## src/rtl/inst_fetch_if.sv

```systemverilog
// Fetch-unit bundle: control inputs, instruction BRAM port and the output stream.
// The fetch unit takes the master side. The slave side is the core plus the BRAM.
interface inst_fetch_if #(
  parameter int unsigned PC_WIDTH   = 32,
  parameter int unsigned INST_WIDTH = 32
);
  logic                  work_ena;
  logic                  pc_jump;
  logic [PC_WIDTH-1:0]   pc_target;
  logic                  imem_en;
  logic [PC_WIDTH-1:0]   imem_addr;
  logic [INST_WIDTH-1:0] imem_rdata;
  logic                  out_valid;
  logic                  out_ready;
  logic [PC_WIDTH-1:0]   out_pc;
  logic [INST_WIDTH-1:0] out_inst;

  modport master (
    input  work_ena, pc_jump, pc_target, imem_rdata, out_ready,
    output imem_en, imem_addr, out_valid, out_pc, out_inst
  );

  modport slave (
    output work_ena, pc_jump, pc_target, imem_rdata, out_ready,
    input  imem_en, imem_addr, out_valid, out_pc, out_inst
  );
endinterface

```

## src/rtl/inst_fetch.sv

```systemverilog
// Instruction fetch: sequential PC with redirect, one-cycle BRAM read,
// 2-entry {pc, inst} output FIFO throttled so no BRAM response is ever lost.
module inst_fetch #(
  parameter int unsigned         PC_WIDTH   = 32,
  parameter int unsigned         INST_WIDTH = 32,
  parameter logic [PC_WIDTH-1:0] RESET_PC   = '0,
  parameter logic [PC_WIDTH-1:0] PC_INC     = PC_WIDTH'(4)
) (
  input  logic          clk,
  input  logic          rst_n,
  inst_fetch_if.master  bus
);

  logic [PC_WIDTH-1:0]   fetch_pc;
  logic [PC_WIDTH-1:0]   infl_pc;
  logic                  inflight;
  logic [PC_WIDTH-1:0]   fifo_pc   [2];
  logic [INST_WIDTH-1:0] fifo_inst [2];
  logic                  rd_ptr;
  logic                  wr_ptr;
  logic [1:0]            count;

  logic                  pop;
  logic                  push;
  logic                  drop;
  logic                  issue;
  logic [2:0]            occupancy;

  always_comb begin
    pop       = (count != 2'd0) && bus.out_ready;
    // A response that lands in a flush cycle is discarded. Nothing issues
    // in that cycle, so no later response needs to be dropped.
    drop      = !bus.work_ena || bus.pc_jump;
    push      = inflight && !drop;
    occupancy = {1'b0, count} + {2'b00, inflight} - {2'b00, pop};
    issue     = rst_n && bus.work_ena && !bus.pc_jump && (occupancy < 3'd2);

    bus.imem_en   = issue;
    bus.imem_addr = fetch_pc;
    bus.out_valid = (count != 2'd0);
    bus.out_pc    = fifo_pc[rd_ptr];
    bus.out_inst  = fifo_inst[rd_ptr];
  end

  always_ff @(posedge clk or negedge rst_n) begin
    if (!rst_n) begin
      fetch_pc <= RESET_PC;
      infl_pc  <= '0;
      inflight <= 1'b0;
      rd_ptr   <= 1'b0;
      wr_ptr   <= 1'b0;
      count    <= 2'd0;
      for (int unsigned i = 0; i < 2; i++) begin
        fifo_pc[i]   <= '0;
        fifo_inst[i] <= '0;
      end
    end else begin
      inflight <= issue;
      if (issue) begin
        infl_pc  <= fetch_pc;
        fetch_pc <= fetch_pc + PC_INC;
      end else if (!bus.work_ena) begin
        fetch_pc <= RESET_PC;
      end else if (bus.pc_jump) begin
        fetch_pc <= bus.pc_target;
      end

      if (drop) begin
        count  <= 2'd0;
        rd_ptr <= 1'b0;
        wr_ptr <= 1'b0;
      end else begin
        if (push) begin
          fifo_pc[wr_ptr]   <= infl_pc;
          fifo_inst[wr_ptr] <= bus.imem_rdata;
          wr_ptr            <= ~wr_ptr;
        end
        if (pop) begin
          rd_ptr <= ~rd_ptr;
        end
        count <= count + {1'b0, push} - {1'b0, pop};
      end
    end
  end

endmodule

```

## src/flat_wrapper.sv

```systemverilog
// flat-port wrapper written by rule: the top's interface ports become plain ports
module inst_fetch_flat 
#(
  parameter int unsigned         PC_WIDTH   = 32,
  parameter int unsigned         INST_WIDTH = 32,
  parameter logic [PC_WIDTH-1:0] RESET_PC   = '0,
  parameter logic [PC_WIDTH-1:0] PC_INC     = PC_WIDTH'(4)
)
  (clk, rst_n, bus_work_ena, bus_pc_jump, bus_pc_target, bus_imem_rdata, bus_out_ready, bus_imem_en, bus_imem_addr, bus_out_valid, bus_out_pc, bus_out_inst);
  inst_fetch_if #(.PC_WIDTH(PC_WIDTH), .INST_WIDTH(INST_WIDTH)) bus_i ();
  input  logic clk;
  input  logic rst_n;
  input wire logic [$bits(bus_i.work_ena)-1:0] bus_work_ena;
  input wire logic [$bits(bus_i.pc_jump)-1:0] bus_pc_jump;
  input wire logic [$bits(bus_i.pc_target)-1:0] bus_pc_target;
  input wire logic [$bits(bus_i.imem_rdata)-1:0] bus_imem_rdata;
  input wire logic [$bits(bus_i.out_ready)-1:0] bus_out_ready;
  output wire logic [$bits(bus_i.imem_en)-1:0] bus_imem_en;
  output wire logic [$bits(bus_i.imem_addr)-1:0] bus_imem_addr;
  output wire logic [$bits(bus_i.out_valid)-1:0] bus_out_valid;
  output wire logic [$bits(bus_i.out_pc)-1:0] bus_out_pc;
  output wire logic [$bits(bus_i.out_inst)-1:0] bus_out_inst;
  assign bus_i.work_ena = bus_work_ena;
  assign bus_i.pc_jump = bus_pc_jump;
  assign bus_i.pc_target = bus_pc_target;
  assign bus_i.imem_rdata = bus_imem_rdata;
  assign bus_i.out_ready = bus_out_ready;
  assign bus_imem_en = bus_i.imem_en;
  assign bus_imem_addr = bus_i.imem_addr;
  assign bus_out_valid = bus_i.out_valid;
  assign bus_out_pc = bus_i.out_pc;
  assign bus_out_inst = bus_i.out_inst;
  inst_fetch #(.PC_WIDTH(PC_WIDTH), .INST_WIDTH(INST_WIDTH), .RESET_PC(RESET_PC), .PC_INC(PC_INC)) u_core (.clk(clk), .rst_n(rst_n), .bus(bus_i));
endmodule
```

## config.mk

```make
export PLATFORM = ihp-sg13g2
export DESIGN_NAME = inst_fetch_flat
export DESIGN_NICKNAME = d
export VERILOG_FILES = /design/src/rtl/inst_fetch_if.sv /design/src/rtl/inst_fetch.sv /design/src/flat_wrapper.sv
export SDC_FILE = /design/constraint.sdc
export NUM_CORES = 1
export LEC_CHECK = 0
export BUFFER_PORTS_ARGS = -buffer_cell sg13g2_buf_2
export CAP_MARGIN = 20
export CORE_MARGIN = 20
export CORE_UTILIZATION = 41
export DETAILED_ROUTE_END_ITERATION = 8
export SLEW_MARGIN = 20
export SYNTH_ARGS = -nofsm -noshare
export SYNTH_HDL_FRONTEND = slang
export SYNTH_SLANG_ARGS = --single-unit
export TNS_END_PERCENT = 30
```

## constraint.sdc

```tcl
create_clock -name clk -period 1.2 [get_ports clk]
set_clock_uncertainty 0.15 [all_clocks]
set_input_delay 0.12 -clock clk [delete_from_list [all_inputs] [get_ports clk]]
set_output_delay 0.12 -clock clk [all_outputs]
set_load 0.005 [all_outputs]
```

==> After elaboration in Yosys (flattened, before gate mapping) <==
Cells that the tools add are included.
{ "totals": {"regBits": 197, "in_bits": 69, "out_inout_bits": 98, "elab_cells": 57} }
{ "classes": {"addsub": 5, "magnitude_cmp": 4, "n_eq_ne": 1, "n_mux": 18, "n_bitwise": 5, "reduce_logical": 14} }
{ "op_table": {"columns": ["cell", "n"], "rows": [
  ["$mux 32", 10],
  ["$bwmux 64", 2],
  ["$add 32x3->32 const B", 1],
  ["$demux 32 s1", 1],
  ["$logic_and 1x1->1", 6],
  ["$reduce_bool 2->1", 3],
  ["$ge 2x2->1 const B", 2],
  ["$mux 1", 4],
  ["$not 1->2", 2],
  ["$add 2x1->3", 1],
  ["$logic_not 1->1", 3],
  ["$lt 3x2->1 const B", 1],
  ["$ne 3x1->1 const B", 1],
  ["$not 1->1", 3],
  ["$sub 3x1->3", 1],
  ["$add 2x1->2", 1],
  ["$lt 2x1->1 const B", 1],
  ["$mux 2", 1],
  ["$reduce_and 2->1", 1],
  ["$sub 2x1->2", 1],
  ["$logic_or 1x1->1", 1]
]} }

==> Longest topological paths before layout <==
Gate-level depths: netlist of run 1.
{ "logic_depth": {"depth_word": 7, "depth_mapped": 8, "ltp_nobuf": 5} }

==> Worst setup path after synthesis of run 1 <==
OpenSTA, ideal clock, no wires.
{ "synth_timing": {"path_kind": "reg-to-reg", "from": "register u_core.fetch_pc[5] (netlist: u_core.bus.imem_addr[5])", "to": "register u_core.fetch_pc[23] (netlist: u_core.bus.imem_addr[23])", "setup_time_ps": 123, "arrival_time_ps": 1020, "t_required_ps": 927, "path_slack_ps": -93, "stages_incl_launch_ff": 8, "n_path_buf": 2, "period_less_slack_ps": 1293, "path_cell_list": "dfrbpq_1 > and3_1 > buf_8 > nand4_1 > buf_4 > nor4_2 > xnor2_1 > o21ai_1"} }
{ "synth_via": {"elab_chain_cells": 2} }
{ "synth_rtl": {"columns": ["item", "line_no", "rtl"], "rows": [
  ["start: declaration", "inst_fetch.sv:14", "logic [PC_WIDTH-1:0] fetch_pc;"],
  ["start signal: assignment", "inst_fetch.sv:61", "fetch_pc <= fetch_pc + PC_INC;"],
  ["start signal: assignment", "inst_fetch.sv:65", "fetch_pc <= bus.pc_target;"],
  ["$add 32x3->32", "inst_fetch.sv:61", null],
  ["$mux 32", "inst_fetch.sv:59", "if (issue) begin"]
]} }
Every way passes these cells.
A chain may end at the register's enable or synchronous reset.

==> Worst setup path in the final report of run 1 <==
{ "layout_timing": {"from": "register u_core.count[0]", "to": "output port bus_imem_en"} }
{ "layout_via": {"elab_chain_cells": 5, "word_cells_on_any_way": 6, "cone_classes": "add/sub: 2; order compare: 1; reduce/logical: 3"} }
{ "layout_rtl": {"columns": ["item", "line_no", "rtl"], "rows": [
  ["start: declaration", "inst_fetch.sv:21", "logic [1:0] count;"],
  ["start signal: assignment", "inst_fetch.sv:81", "count <= count + {1'b0, push} - {1'b0, pop};"],
  ["branches (longest 2 deep; another with $add 2x1->3)", null, null],
  ["$sub 3x1->3 *", "inst_fetch.sv:35", "occupancy = {1'b0, count} + {2'b00, inflight} - {2'b00, pop};"],
  ["$lt 3x2->1 *", "inst_fetch.sv:36", "issue = rst_n && bus.work_ena && !bus.pc_jump && (occupancy < 3'd2);"],
  ["$logic_and 1x1->1 *", "inst_fetch.sv:36", null],
  ["end: declaration", "flat_wrapper.sv:18", "output wire logic [$bits(bus_i.imem_en)-1:0] bus_imem_en;"]
]} }
Every way passes the cells marked *.

==> results of run 1 <==
-- Yosys cell counts (2+ instances only) --
| cell type | n | area share |
|---|---|---|
| xnor2_1 | 20 | 0.018 |
| buf_4 | 14 | 0.012 |
| xor2_1 | 2 | 0.0018 |
| buf_2 | 4 | 0.0022 |
| dfrbpq_1 | 197 | 0.58 |
| nor2_1 | 13 | 0.0057 |
| o21ai_1 | 29 | 0.016 |
| and2_1 | 4 | 0.0022 |
| or2_1 | 3 | 0.0016 |
| nand2_1 | 17 | 0.0074 |
| and3_1 | 11 | 0.0084 |
| nor4_2 | 10 | 0.013 |
| mux2_1 | 223 | 0.24 |
| nor3_1 | 19 | 0.010 |
| nand4_1 | 5 | 0.0033 |
| nor4_1 | 2 | 0.0013 |
| buf_8 | 14 | 0.020 |
| a22oi_1 | 3 | 0.0020 |
| inv_1 | 13 | 0.0043 |
| a21o_1 | 2 | 0.0015 |
| nand3_1 | 10 | 0.0055 |
| nor3_2 | 6 | 0.0059 |
| buf_1 | 14 | 0.0061 |
| nand2b_1 | 3 | 0.0016 |
| nor2b_1 | 4 | 0.0022 |
| a21oi_1 | 26 | 0.014 |
| and4_1 | 3 | 0.0026 |
-- what timing repair did --
action                     4_1_cts  5_1_grt
hold buffers                    82        0
gates resized for setup         43       49
setup endpoints to repair      169      255
pin swaps                       16       22
hold endpoints to repair        98        0
cloned                           0        0
setup buffers                   11        8
-- registers in the layout, summed over array words and instances, names as in the netlist --
register	flops
u_core.fifo_inst	64
u_core.fifo_pc	64
u_core.bus.imem_addr	32
u_core.infl_pc	32
u_core.count	2
u_core.inflight	1
u_core.rd_ptr	1
u_core.wr_ptr	1
-- layer usage --
layer   track usage  share of wire
Metal2        0.185           0.54
Metal5            0              0
Metal3        0.126           0.46
Metal4            0         0.0096
-- report_power, final --
part | switching [W] | total [W] | internal, W
combinational | 0.000756 | 0.00206 | 0.00131
clock | 0.00198 | 0.00596 | 0.00398
sequential | 0.000308 | 0.0103 | 0.0100
-- final cells by class --
class,instances,area (um2),share of cell area
clock inverter,5,27.2,0.00118
inverter,14,79.8,0.00347
multi-input combinational,419,6270,0.272
sequential,197,9670,0.420
clock buffer,50,1510,0.0656
timing repair buffer,428,5480,0.238
-- cells by family (layout without fill, tap and decap cells) --
group / Yosys count / in the layout / synth area share
XOR/XNOR: 22 / 22 / 0.0193
AND/OR/NAND/NOR: 113 / 113 / 0.0738
buffers and inverters: 60 / 497 / 0.0452
multiplexers: 224 / 224 / 0.245
AO/OA/AOI/OAI: 60 / 60 / 0.0336
flip-flops: 197 / 197 / 0.583
-- cells in the final DEF (no fill, tap or decap), types with 9 or more instances in the layout --
master / n
o21ai_1: 29
nand3_1: 10
dfrbpq_2: 10
nor4_2: 12
a21oi_1: 25
buf_8: 69
inv_1: 17
buf_1: 105
buf_16: 33
xnor2_1: 20
nand2_1: 17
buf_4: 9
dfrbpq_1: 187
dlygate4sd3_1: 81
buf_2: 180
mux2_1: 223
and3_1: 9
nor3_2: 13
nor3_1: 12
-- metrics by stage --
stage | setup TNS, ps | util
finish | -19970 | 0.584
global route | -32920 | 0.584
CTS | -19630 | 0.572
detailed placement | -14520 | 0.486
global placement | -11370 | 0.486
floorplan | -503 | -
-- worst max-delay path: cells and delay by family (launching register included) --
family | cells | cell delay (ps)
buffers and inverters | 4 | 330
AOI/OAI and AO/OA | 2 | 290
DFF | 1 | 190
and+or+nand+nor | 1 | 80
-- worst paths after layout --
| kind | endpoint | cells past startpoint | slack [ps] |
|---|---|---|---|
| worst min register to register | u_core.fifo_pc[48] | 1 | 160 |
| worst min-delay path | u_core.bus.imem_addr[17] | 5 | 20 |
| min in group asynchronous | u_core.bus.imem_addr[19] | 3 | 70 |
| max in group asynchronous | u_core.fifo_pc[31] | 5 | 290 |
| worst max register to register | u_core.bus.imem_addr[23] | 9 | -250 |
| worst max-delay path | bus_imem_en | 7 | -330 |
==> run metrics, run 1 <==
period utilization 1.27; IO Pins 167; Placed Instances 957; Post-Syn Area 16600 um2; Antenna Nets Post-Route 0; core area 39400 um2; syn nets 745; root buffer cell buf_8; vias in the first global route 7124; count of cell types in the netlist 32; Final GP Congestion 0.555; PnR worst setup slack -329 ps; worst slew pin tran 237 ps; CTS tree built; chip width 241 um; Worst setup SP type flop; wire length on Metal2 18100 um; grt ovf 0; Fillers 1937; PortBufs 166; antenna violations before repair 0; Slew Limit Fails 0; top_reg_cell synth dfrbpq_1; DRC Markers 0; Synth Register Bits 197; DR WL/cell 30.4 um; total vias in the final route 6384; DP Worst Slack -124 ps; final net count 1178; area grow syn2layout 39.0%; RSZ-0062 raised after global routing true; VDD IR max 11600 uV; fmax 654 MHz; Worst path slowest cell dfrbpq_1; routed wl Metal3 15400 um; YS warnings 1; share of cells above drive strength 1 0.305; HP Class in -> reg; Metal4 wire len 325 um; CP startpoint u_core.count[0]; Routed WL 33800 um; maxcap violations 0; die area 58100 um2; final hold violation count 0; status finished with violations; CP required 930 ps; Hold Startpoint bus_work_ena; vias per cell 5.74; final setup fails 168; clock period minus worst slack 1530 ps; mean post-synth cell area 24.5 um2; Leakage 1240 nW; Pwr Density 797 nW/um2; post-route design area 23000 um2; Initial Util 0.420; placed cell area 19200 um2; R2R Path Start u_core.count[0]; pin count of the biggest net entering global routing 17; Max FO, Critical Path 3; critical path's largest stage delay 190 ps; die height 241 um; H-tree depth 5; crit end category primary output; CTS Buf Count 49; Detailed Place HPWL 25100 um; hold_ws 16.3 ps; cell mode on critical path buf_8; crit path kind reg -> out; max-fanout violation count 1; Mapped Cells 676; Tot GR Track Use 0.0764; Power Total 0.0184 W; first-pass GRT wire length 50700 um; Antenna diodes 0; Rel. slew slack 0.905; Initial DRT Pass Iterations 4; Taps Inserted 0; CP cell instances o21ai_1 -> a22oi_1 -> buf_8 -> nor2_2 -> buf_8 -> buf_16 -> buf_8; CTS max path bufs 3; Clock transition at path regs 30 ps; failing checks max-fanout violations, negative setup slack; Worst-Skew Late Latency 370 ps; clock sinks 197; row count 52; Worst EP arrival 1260 ps; Finished Layout Cells 1113; sequential share of the synthesized area 0.583; 1st-iter DRT viols 253
Note: power is estimated with default switching activity, not from simulation.
==> inputs of run 2 (changes only) <==
GPL_TIMING_DRIVEN = 0   (was unset)
REMOVE_ABC_BUFFERS = 1   (was unset)
==> run 2 against run 1 <==
Net effect:
- the flow still finishes with violations (max-fanout violations, negative setup slack)
- critical endpoint unchanged
- worst hold slack better by 16 ps
- cell count down 3.0%
- combinational power about the same
- power up 0.53%
- wire length up 8.2%
==> run metrics, run 2 (same netlist as run 1, synthesis figures left out) <==
status finished with violations; failing checks max-fanout violations, negative setup slack; Worst EP arrival 1310 ps (+50 ps); period utilization 1.32 (+0.0423); Worst setup SP type flop; Metal4 wire len 492 um (+51%); clock period minus worst slack 1580 ps (+50.7 ps); Critical R2R Capture u_core.infl_pc[28]; Fillers 1907 (-1.5%); Tot GR Track Use 0.0822 (+0.00580); Pwr Density 805 nW/um2 (+1.0%); die height 241 um (unchanged); routed wl Metal3 17600 um (+15%); max-fanout violation count 1 (unchanged); crit end category primary output; CTS Buf Count 49 (unchanged); Initial DRT Pass Iterations 4 (unchanged); hold_ws 32.1 ps (+15.8 ps); Leakage 1270 nW (+1.7%); Slew Limit Fails 0 (unchanged); core area 39400 um2 (unchanged); clock sinks 197 (unchanged); most frequent cells in the layout mux2_1 (223), dfrbpq_1 (180), buf_2 (178); PortBufs 166 (unchanged); CP required 930 ps (about the same); Final Util 0.581 (-0.00271); CP startpoint u_core.inflight; crit path kind reg -> out; chip width 241 um (unchanged); Max FO, Critical Path 4 (+1); DRC Markers 0 (unchanged); Taps Inserted 0 (unchanged); leading cell type in the layout, fill and taps excluded mux2_1; Antenna diodes 0 (unchanged); maxcap violations 0 (unchanged); pin count of the biggest net entering global routing 17 (unchanged); Power Total 0.0184 W (+0.53%); Worst-Skew Late Latency 380 ps (about the same); top flop regs u_core.fifo_inst x64, u_core.fifo_pc x64; final setup fails 180 (+7.1%); IO Pins 167 (unchanged); die area 58100 um2 (unchanged); CTS tree built; antenna violations before repair 0 (unchanged); final hold violation count 0 (unchanged); Antenna Nets Post-Route 0 (unchanged); DP Worst Slack -1870 ps (-1750 ps); R2R Path Start u_core.inflight; root buffer cell buf_8; area grow syn2layout 38.4%; RSZ-0062 raised after global routing true; H-tree depth 5 (unchanged); row count 52 (unchanged); final net count 1146 (-2.7%); first-pass GRT wire length 54100 um (+6.8%); PnR worst setup slack -380 ps (-50.7 ps); fmax 633 MHz (-3.2%); share of cells above drive strength 1 0.313 (+0.00748); Rel. slew slack 0.895 (-0.0108); r2r setup slk -380 ps (-130 ps); total vias in the final route 6549 (+2.6%); vias per cell 6.06 (+5.7%); R2R depth 12 (+3); Sequential Area 9680 um2 (+0.13%); DR WL/cell 33.9 um (+12%); Final GP Congestion 0.550 (-0.94%); grt ovf 0 (unchanged); vias in the first global route 7241 (+1.6%); Routed WL 36600 um (+8.2%); HP Class in -> async; CP endpoint bus_imem_en; wire length on Metal2 18500 um (+2.0%); Clock transition at path regs 30 ps (about the same); area occupied by multi-input gates 6220 um2 (-0.72%); Initial Util 0.420 (unchanged); Detailed Place HPWL 25900 um (+3.2%); CTS max path bufs 3 (unchanged); VDD IR max 13800 uV (+19%); worst slew pin tran 264 ps (+27.0 ps); 1st-iter DRT viols 260 (+2.8%)
==> run 2: cell types whose count changed in the layout (fill, tap and decap cells not counted), sizes merged <==
cell | before | now
buf | 396 | 362
dlygate4sd3 | 81 | 83
dlygate4sd2 | 1 | 0
==> run 2: per-stage QoR <==
step | instances | TNS [ps] | area, um2
finish | 1080 | -27130 | 22900
global route | 1080 | -42330 | 22900
CTS | 1045 | -26610 | 22200
detailed placement | 889 | -245670 | 18100
global placement | 796 | -1094750 | 17400
floorplan | 630 | -251090 | 15900
==> run 2: cell type report <==
type / instances / area share
Sequential cell: 197 / 0.422
Multi-Input combinational cell: 419 / 0.271
Timing Repair Buffer: 396 / 0.236
Clock buffer: 49 / 0.0656
Inverter: 14 / 0.00364
Clock inverter: 5 / 0.00119
==> run 2: where the power goes <==
part / switching, W / total, W / internal (W)
logic: 0.000750 / 0.00208 / 0.00133
clock network: 0.00203 / 0.00600 / 0.00397
registers: 0.000342 / 0.0104 / 0.0100
==> run 2: what timing repair did <==
action / in CTS / in global routing
hold endpoints to repair: 99 / 0
endpoints found under the setup margin: 257 / 246
setup buffers: 22 / 36
pin swaps: 6 / 20
hold buffers: 83 / 0
gates resized for setup: 161 / 53
==> run 2: how the worst min path moves through the flow <==
stage                       from                  endpoint
6_report                   rst_n       u_core.fifo_inst[8]
5_1_grt              bus_pc_jump  u_core.bus.imem_addr[26]
4_1_cts              bus_pc_jump  u_core.bus.imem_addr[26]
3_5_place_dp   bus_pc_target[23]  u_core.bus.imem_addr[23]
3_3_place_gp   bus_pc_target[23]  u_core.bus.imem_addr[23]
2_1_floorplan       bus_work_ena  u_core.bus.imem_addr[10]
==> run 2: metal layers <==
metal   GRT usage  vias up  share of wire
Metal2      0.191     3102           0.50
Metal4          0        2          0.013
Metal3      0.142       61           0.48
Metal5          0        -       0.000055
Metal1          -     3384              -
==> run 2: critical path: stages, from the launching register on <==
cell and delay [ps]:
dfrbpq_2 190, o21ai_1 130, a22oi_1 80, buf_2 110, buf_8 80, buf_16 70
nor2_2 60, buf_8 90, buf_16 70, buf_8 60
==> inputs of run 3 (changes only) <==
CORE_MARGIN = unset   (was 20)
==> run 3 against run 2 <==
Net effect:
- the run still ends with max-fanout violations, negative setup slack unresolved
- via count increased by 0.40%
- sequential power about the same
- worst hold slack got worse by 14 ps
- cell count decreased by 0.37%
- worst setup slack got worse by 18 ps
- wire length increased by 0.37%
- flip-flop and latch count unchanged
- first-iteration DRC count increased by 37%
- register-to-register slack about the same
- non-clock buffer count decreased by 4
- global-route usage increased by 0.36 points
- count of clock-buffer cells in the layout unchanged
- largest cell class unchanged
- largest power group unchanged
- highest routed layer unchanged
==> run metrics, run 3 (same netlist as run 1, synthesis figures left out) <==
most frequent cells in the layout mux2_1 (223), dfrbpq_1 (177), buf_2 (176); core area 39400 um2 (unchanged); die height 236 um (-2.1%); Initial Util 0.420 (unchanged); final setup fails 236 (+31%); Worst path slowest cell dfrbpq_2; CP cell instances o21ai_1 -> a22oi_1 -> buf_2 -> buf_8 -> buf_16 -> nor2_2 -> buf_8 -> buf_8; Clock transition at path regs 30 ps (about the same); Max FO, Critical Path 3 (-1); crit path kind reg -> out; area grow syn2layout 38.2%; status finished with violations; Antenna diodes 0 (unchanged); R2R Path Start u_core.inflight; clock period minus worst slack 1600 ps (+18.2 ps); PnR worst setup slack -398 ps (-18.2 ps); Leakage 1260 nW (-0.23%); delay-heaviest family, CP buffers and inverters; RSZ-0062 raised after global routing true; r2r setup slk -390 ps (about the same); Routed WL 36700 um (+0.37%); Fin Setup TNS -30200 ps (-3080 ps); Final Util 0.581 (-0.000644); first-pass GRT wire length 54400 um (+0.52%); critical path's largest stage delay 200 ps (about the same); antenna violations before repair 0 (unchanged); die area 55700 um2 (-4.1%); total vias in the final route 6575 (+0.40%); Tot GR Track Use 0.0858 (+0.00362); H-tree depth 5 (unchanged); CP required 930 ps (about the same); Rel. slew slack 0.902 (+0.00754); fmax 626 MHz (-1.1%); Worst EP arrival 1330 ps (+20 ps); leading cell type in the layout, fill and taps excluded mux2_1; IO Pins 167 (unchanged); critical path depth in cells 8 (-1); grt ovf 0 (unchanged); crit end category primary output; Worst-Skew Late Latency 370 ps (about the same); DRC Markers 0 (unchanged); failing checks max-fanout violations, negative setup slack; max-fanout violation count 1 (unchanged); period utilization 1.33 (+0.0152); Slew Limit Fails 0 (unchanged); row count 52 (unchanged); Initial DRT Pass Iterations 4 (unchanged); PortBufs 166 (unchanged); chip width 236 um (-2.1%); Critical R2R Capture u_core.infl_pc[14]; Pwr Density 804 nW/um2 (-0.11%); VDD IR max 10900 uV (-21%); HP Class in -> async; Taps Inserted 0 (unchanged); Final GP Congestion 0.546 (-0.75%); root buffer cell buf_8; maxcap violations 0 (unchanged); clock sinks 197 (unchanged); top flop regs u_core.fifo_inst x64, u_core.fifo_pc x64; critical path buffer and inverter count 5 (-1); cell mode on critical path buf_8; final hold violation count 0 (unchanged); worst slew pin tran 245 ps (-18.9 ps); Detailed Place HPWL 26100 um (+0.63%); final net count 1142 (-0.35%); CTS max path bufs 3 (unchanged); CTS tree built; DR WL/cell 34.1 um (+0.74%); CTS Buf Count 49 (unchanged); Antenna Nets Post-Route 0 (unchanged); Worst setup SP type flop; pin count of the biggest net entering global routing 17 (unchanged); share of cells above drive strength 1 0.324 (+0.0114); 1st-iter DRT viols 357 (+37%); vias per cell 6.11 (+0.77%); R2R depth 11 (-1); vias in the first global route 7262 (+0.29%)
run 3: worst register-to-register path: stages (launching register included):
cell	delay (ps)
dfrbpq_2	200
o21ai_1	120
a22oi_1	90
buf_2	110
buf_8	80
buf_16	70
nor2_2	110
buf_1	110
buf_2	80
buf_8	90
buf_16	80
mux2_2	170
run 3: metrics by stage:
step / total power [W] / std cells / setup slack (ps) / hold slack, ps / cell area (um2)
6_report: 0.0184 / 1076 / -398 / 18.4 / 22900
5_1_grt: 0.0190 / 1076 / -489 / 21.7 / 22900
4_1_cts: 0.0185 / 1045 / -341 / 3.08 / 22300
3_5_place_dp: 0.0122 / 891 / -1900 / 159 / 18100
3_3_place_gp: 0.0122 / 796 / -6250 / 159 / 17400
2_1_floorplan: 0.0112 / 630 / -1700 / 57.1 / 15900
run 3: worst max path at each step:
stage,to,slack (ps),startpoint
after detailed placement,u_core.infl_pc[23],-1900,rst_n
after global placement,u_core.infl_pc[14],-6250,rst_n
after floorplan,u_core.infl_pc[14],-1700,u_core.inflight
after CTS,bus_imem_en,-340,u_core.inflight
after global routing,bus_imem_en,-490,u_core.count[0]
final,bus_imem_en,-400,u_core.inflight
run 3: repair_timing:
action	CTS	global route
endpoints found under the hold margin	99	0
resized for setup	188	44
hold buffers	81	0
setup endpoints to repair	265	256
pin swaps	10	25
setup buffers	23	32
run 3: power by group:
| part | internal, W | switching (W) |
|---|---|---|
| registers | 0.0100 | 0.000334 |
| logic | 0.00130 | 0.000742 |
| clock network | 0.00397 | 0.00203 |
| total | 0.0153 | 0.00311 |
run 3: cell type report:
class | instances | area (um2)
fillers | 1908 | 16500
flip-flops and latches | 197 | 9690
multi-input cells | 419 | 6260
repair buffers | 392 | 5340
clock buffers | 49 | 1500
inverters | 14 | 79.8
clock inverters | 5 | 27.2
run 3: layer usage:
metal,vias to the layer above,wire [um],GRT usage
Metal1,3383,-,-
Metal2,3087,19000,0.204
Metal3,103,17000,0.144
Metal4,2,697,0.00101
Metal5,-,21,0
